==> src/rtl/regfile_wr_ctrl.sv <==
// -----------------------------------------------------------------------------
// regfile_wr_ctrl
//
// Write-port controller for an array of DEPTH x WIDTH dff_en storage cells.
// Each storage row clocks through NAND(clk, wr_en[row]). The row therefore
// captures on the falling edge of clk that ends a clk-high phase during which
// its wr_en was held high.
//
// A request is accepted over valid/ready. The controller latches the address
// and data, and drives the data onto the shared bus D. It then raises exactly
// one wr_en bit for one negedge-to-negedge window.
//
// wr_en comes from a negedge register, so it only ever changes while clk is
// low. This keeps every gated row clock free of glitches.
//
// A write occupies IDLE (accept), ARM and HOLD, so a new request can be
// accepted every three cycles. With the optional VERIFY state it is every
// four cycles.
//
// Optional feature (macro WR_VERIFY_EN):
//   When defined, the controller adds a VERIFY state after HOLD. In VERIFY it
//   compares the word read back from the array (rd_q at rd_addr) with the
//   written data. On a mismatch it sets the sticky flag wr_err. Writes to an
//   out-of-range address skip the compare.
//
// Parameters:
//   WIDTH  data bits per word
//   DEPTH  number of storage rows (width of wr_en)
//   AW     address width, 2**AW >= DEPTH
//
// Ports:
//   clk        clock; the FSM and D update on posedge, wr_en on negedge
//   rst_n      asynchronous active-low reset
//   req_valid  write request present
//   req_ready  request can be accepted this cycle (IDLE and out of reset)
//   req_addr   target row
//   req_data   write data
//   D          shared data bus to all rows
//   wr_en      one-hot row write enable (all zero for out-of-range rows)
//   busy       write in progress (state != IDLE)
//   rd_addr    latched write address for read-back   (WR_VERIFY_EN only)
//   rd_q       read-back word from the array mux     (WR_VERIFY_EN only)
//   wr_err     sticky verify-mismatch flag           (WR_VERIFY_EN only)
// -----------------------------------------------------------------------------
module regfile_wr_ctrl #(
  parameter int WIDTH = 8,
  parameter int DEPTH = 8,
  parameter int AW    = 3
) (
  input  logic             clk,
  input  logic             rst_n,
  input  logic             req_valid,
  output logic             req_ready,
  input  logic [AW-1:0]    req_addr,
  input  logic [WIDTH-1:0] req_data,
  output logic [WIDTH-1:0] D,
  output logic [DEPTH-1:0] wr_en,
  output logic             busy
`ifdef WR_VERIFY_EN
  ,
  output logic [AW-1:0]    rd_addr,
  input  logic [WIDTH-1:0] rd_q,
  output logic             wr_err
`endif
);

  typedef enum logic [1:0] {
    S_IDLE   = 2'd0,
    S_ARM    = 2'd1,
    S_HOLD   = 2'd2
`ifdef WR_VERIFY_EN
    ,
    S_VERIFY = 2'd3
`endif
  } state_t;

  // DEPTH widened to AW+1 bits, so the range check is a same-width compare
  // even when DEPTH == 2**AW.
  localparam logic [AW:0] DEPTH_C = (AW+1)'(DEPTH);

  state_t           r_state;
  state_t           w_state_nxt;
  logic             r_live;
  logic [AW-1:0]    r_addr;
  logic [WIDTH-1:0] r_data;
  logic [DEPTH-1:0] r_wr_en;
  logic [DEPTH-1:0] w_row_sel;
  logic             w_in_range;
  logic             w_accept;
  logic             w_ready;
  logic             w_busy;

  // r_live holds req_ready low during reset and releases it at the first
  // posedge after rst_n deasserts.
  always_ff @(posedge clk or negedge rst_n) begin
    if (!rst_n) begin
      r_live <= 1'b0;
    end else begin
      r_live <= 1'b1;
    end
  end

  always_comb begin
    w_state_nxt = r_state;
    w_ready     = 1'b0;
    w_busy      = 1'b1;
    case (r_state)
      S_IDLE: begin
        w_ready = r_live;
        w_busy  = 1'b0;
        if (req_valid && r_live) begin
          w_state_nxt = S_ARM;
        end
      end
      S_ARM: begin
        w_state_nxt = S_HOLD;
      end
      S_HOLD: begin
`ifdef WR_VERIFY_EN
        w_state_nxt = S_VERIFY;
`else
        w_state_nxt = S_IDLE;
`endif
      end
`ifdef WR_VERIFY_EN
      S_VERIFY: begin
        w_state_nxt = S_IDLE;
      end
`endif
      default: begin
        w_state_nxt = S_IDLE;
        w_busy      = 1'b0;
      end
    endcase
  end

  assign w_accept  = req_valid && w_ready;
  assign req_ready = w_ready;
  assign busy      = w_busy;

  // ---- posedge stage: FSM state, address/data latch, D bus ----
  always_ff @(posedge clk or negedge rst_n) begin
    if (!rst_n) begin
      r_state <= S_IDLE;
    end else begin
      r_state <= w_state_nxt;
    end
  end

  // D must read 0 during reset, and the read-back address must be 0, so both
  // latches are cleared. Otherwise they only load on accept. This holds D
  // steady until the posedge after the capture negedge.
  always_ff @(posedge clk or negedge rst_n) begin
    if (!rst_n) begin
      r_addr <= '0;
      r_data <= '0;
    end else if (w_accept) begin
      r_addr <= req_addr;
      r_data <= req_data;
    end
  end

  assign D = r_data;

  // Row decode. Addresses >= DEPTH match no row, and they are also masked
  // explicitly by w_in_range.
  always_comb begin
    w_row_sel = '0;
    for (int i = 0; i < DEPTH; i++) begin
      if (r_addr == AW'(i)) begin
        w_row_sel[i] = 1'b1;
      end
    end
  end

  assign w_in_range = ({1'b0, r_addr} < DEPTH_C);

  // ---- negedge stage: row write enable ----
  // The ARM-cycle negedge raises the row's enable. The HOLD-cycle negedge
  // drops it, and that same falling edge is the row's capture edge. Because
  // the register is clocked by the falling edge, wr_en never moves while clk
  // is high.
  always_ff @(negedge clk or negedge rst_n) begin
    if (!rst_n) begin
      r_wr_en <= '0;
    end else if (r_state == S_ARM && w_in_range) begin
      r_wr_en <= w_row_sel;
    end else begin
      r_wr_en <= '0;
    end
  end

  assign wr_en = r_wr_en;

`ifdef WR_VERIFY_EN
  logic r_wr_err;

  // ---- verify stage: read-back compare, sticky until reset ----
  always_ff @(posedge clk or negedge rst_n) begin
    if (!rst_n) begin
      r_wr_err <= 1'b0;
    end else if (r_state == S_VERIFY && w_in_range && (rd_q != r_data)) begin
      r_wr_err <= 1'b1;
    end
  end

  assign rd_addr = r_addr;
  assign wr_err  = r_wr_err;
`endif

endmodule

==> config.mk <==
export PLATFORM = ihp-sg13g2
export DESIGN_NAME = regfile_wr_ctrl
export DESIGN_NICKNAME = d
export VERILOG_FILES = /design/src/rtl/regfile_wr_ctrl.sv
export SDC_FILE = /design/constraint.sdc
export NUM_CORES = 1
export LEC_CHECK = 0
export ABC_AREA = 1
export ABC_CLOCK_PERIOD_IN_PS = 1300
export BUFFER_PORTS_ARGS = -buffer_cell sg13g2_buf_2
export CORE_AREA = 25 25 88 91
export CTS_BUF_LIST = sg13g2_buf_8
export CTS_CLUSTER_SIZE = 7
export DETAILED_ROUTE_END_ITERATION = 8
export DIE_AREA = 0 0 113 116
export HOLD_SLACK_MARGIN = 0.1
export PLACE_DENSITY = 0.67
export SYNTH_ARGS = -nofsm -noshare
export SYNTH_HDL_FRONTEND = slang
export SYNTH_SLANG_ARGS = --single-unit
==> constraint.sdc <==
create_clock -name clk -period 1.3 [get_ports clk]
set_input_delay 0.325 -clock clk [delete_from_list [all_inputs] [get_ports clk]]
set_output_delay 0.325 -clock clk [all_outputs]
set_load 0.02 [all_outputs]
==> results_dict.tcl <==
set metrics [dict create \
    portBuffers 31 \
    path_cells "buf_8" \
    routedWlPerCell_um 22.3 \
    hp-start "D[0]" \
    hold_class "reg2reg" \
    rsz0062_at_grt "true" \
    vias_per_cell 4.91 \
    ys_dominant_reg_cell "dfrbpq_1" \
    outcome "finished with violations" \
    antenna_found_initial 0 \
    clockBufferDepth 2 \
    drive_gt1_share_pct 34.8 \
    violations "setup timing" \
    cts_tree "built" \
    worstSetupEndpointType "output pin" \
    finalSetupViolCount 8 \
    worst_path_largest_cell_delay_ns 0.19 \
    final_util_pct 54.9 \
    leakage_nw 127 \
    synth_cells 81 \
    cts_made_buffers 5 \
    grt_util_all_layers_pct 3.45 \
    totalWireLength_um 2940 \
    drtIter0Drc 29 \
    synth_area_per_cell_um2 19.4 \
    ys_warn_count 1 \
    cp_max_fo 1 \
    core_region_area_mm2 0.00401 \
    yosys-top-cells-area "dfrbpq_1 69%, nand2_1 11%, nand3_1 6.9%" \
    post-place-ws_ns 0.0468 \
    layout_setup_ws_ns -0.124 \
    maxCapViolCount 0 \
    detail-route-antenna-nets 0 \
    grt_pass1_vias 728 \
    grt_max_degree 9 \
    synth_top_area_cell "dfrbpq_1" \
    hold_depth 2 \
    drc 0 \
    timing.rr.start "r_state[1]" \
    ys_seq_area_share_pct 68.6 \
    r2r-end "wr_en[3]" \
    die_area_mm2 0.0131 \
    layout.nets 146 \
    start_util_pct 39.2 \
    worstMarginPinSlew_ns 0.222 \
    row_count 17 \
    clkSinkCount 22 \
    fin_setup_tns_ns -0.928 \
    h-tree-depth 2 \
    drt-pass1-iter-count 3 \
    metal3_length_um 1430 \
    syn_nets 95 \
    crit_path_start_kind "flop" \
    final-max-slew-violation-count 0 \
    dp_hpwl_um 2320 \
    clock_latency_ns 0.18 \
    rr_worst_depth 3 \
    gp_congestion 0.536 \
    fanout_violations 0 \
    grt_pass1_wl_um 4710 \
    hold_viol 0 \
    worst_path_max_delay_cell "dfrbpq_2" \
    clkTransAtPathRegs_ns 0.03 \
    crit_buf_inv 1 \
    antennaDiodeCount 0 \
    metal2Wirelength_um 1520 \
    ys_seq_elements 22 \
    cts-root-buf "buf_8" \
    routed-via-count 648 \
    cp_top_family "flip-flops" \
    cellPowerDensity_mw_per_mm2 789 \
    die_y_um 116 \
    postCtsHoldBufs 0 \
    area_growth_pct 40.2 \
    n_tap_cell 0 \
    dieWidth_um 113 \
    yosysUniqueCellTypes 14 \
    whs_endpoint "D[0]" \
    synth_most_common_cell "nand2_1" \
    route.metal4.wl_um 0 \
    io-pin-count 32 \
    r2r_setup_slack_ns 0.06 \
    critPathKind "reg2out" \
    netlist_area_mm2 0.00157 \
    synthTopCellsByCount "23 x nand2_1, 22 x dfrbpq_1, 12 x nand3_1" \
    finalClockSkew_ns 0.0447 \
    yosysTopAreaCellShare_pct 68.6 \
    maxSlewHeadroom_pct 91.2 \
    startpoint "wr_en[7]" \
    crit_arrival_ns 1.10 \
    vdd_drop_max_mv 12.5 \
    required_ns 0.98 \
    overflow 0 \
]
-- worst register-to-register path: cells and delay by family (launching register included) --
kind	cells	stage delay [ns]
simple gates	2	0.29
flops	1	0.18
buf+inv	1	0.03
-- worst max path at each step --
stage | slack (ns) | cells after the start | endpoint
after floorplan | 0.07 | 3 | wr_en[0]
after global placement | 0.05 | 2 | wr_en[4]
after detailed placement | 0.05 | 2 | wr_en[4]
after CTS | -0.14 | 1 | wr_en[6]
after global routing | -0.16 | 1 | wr_en[7]
final | -0.12 | 1 | wr_en[7]
-- registers in the layout (all words and copies together) (netlist names) --
signal	count
D	8
wr_en	8
r_live	1
r_addr	3
r_state	2
-- where the power goes --
part           internal [mW]  switching, mW  total (mW)
clock                  0.307          0.200       0.508
sequential              1.01         0.0271        1.04
combinational         0.0827          0.110       0.193
total                   1.40          0.337        1.74
-- cell type report --
| cell class | count | area [um2] |
|---|---|---|
| fillers | 234 | 1810 |
| flip-flops and latches | 22 | 1090 |
| repair buffers | 40 | 479 |
| multi-input cells | 49 | 430 |
| clock buffers | 5 | 118 |
| clock inverters | 10 | 54.4 |
| inverters | 5 | 29.0 |
| tie cells | 1 | 7.26 |
-- logic make-up (layout without fill, tap and decap cells) --
group         Yosys count  after routing  synth area share [%]
buf+inv                 9             60                  4.50
simple gates           48             48                  25.5
flops                  22             22                  68.6
xor+xnor                1              1                 0.924
other cells             1              1                 0.462
-- cell usage in the layout (no fill, tap or decap) --
cell type	n
nor2b_1	1
nand2_1	23
tiehi	1
nor3_1	6
xor2_1	1
nand3_1	12
nand2_2	1
and2_1	1
inv_2	1
nand3b_1	1
buf_2	23
inv_1	14
buf_8	14
dfrbpq_1	18
nor2_2	1
nor3_2	2
dfrbpq_2	4
buf_1	8
-- through the flow --
| step | hold slack, ns | std cells | power, mW | area (um2) |
|---|---|---|---|---|
| 2_1_floorplan | 0.273 | 81 | 1.16 | 1570 |
| 3_3_place_gp | 0.276 | 118 | 1.25 | 1900 |
| 3_5_place_dp | 0.281 | 118 | 1.26 | 1900 |
| 4_1_cts | 0.289 | 132 | 1.75 | 2160 |
| 5_1_grt | 0.299 | 132 | 1.82 | 2200 |
| 6_report | 0.284 | 132 | 1.74 | 2200 |
-- repair_timing --
| action | CTS | global route |
|---|---|---|
| setup buffers | 0 | 0 |
| setup endpoints to repair | 8 | 10 |
| resized for setup | 9 | 6 |
| pin swaps | 0 | 1 |
-- per-layer routing --
layer / vias up / GRT usage (%) / share of wire, %
Metal1: 378 / - / -
Metal4: 0 / 0 / 0
Metal2: 270 / 7.81 / 51
Metal3: 0 / 6.13 / 49
Metal5: - / 0 / 0
No activity file was read; power rests on OpenSTA's default activity.
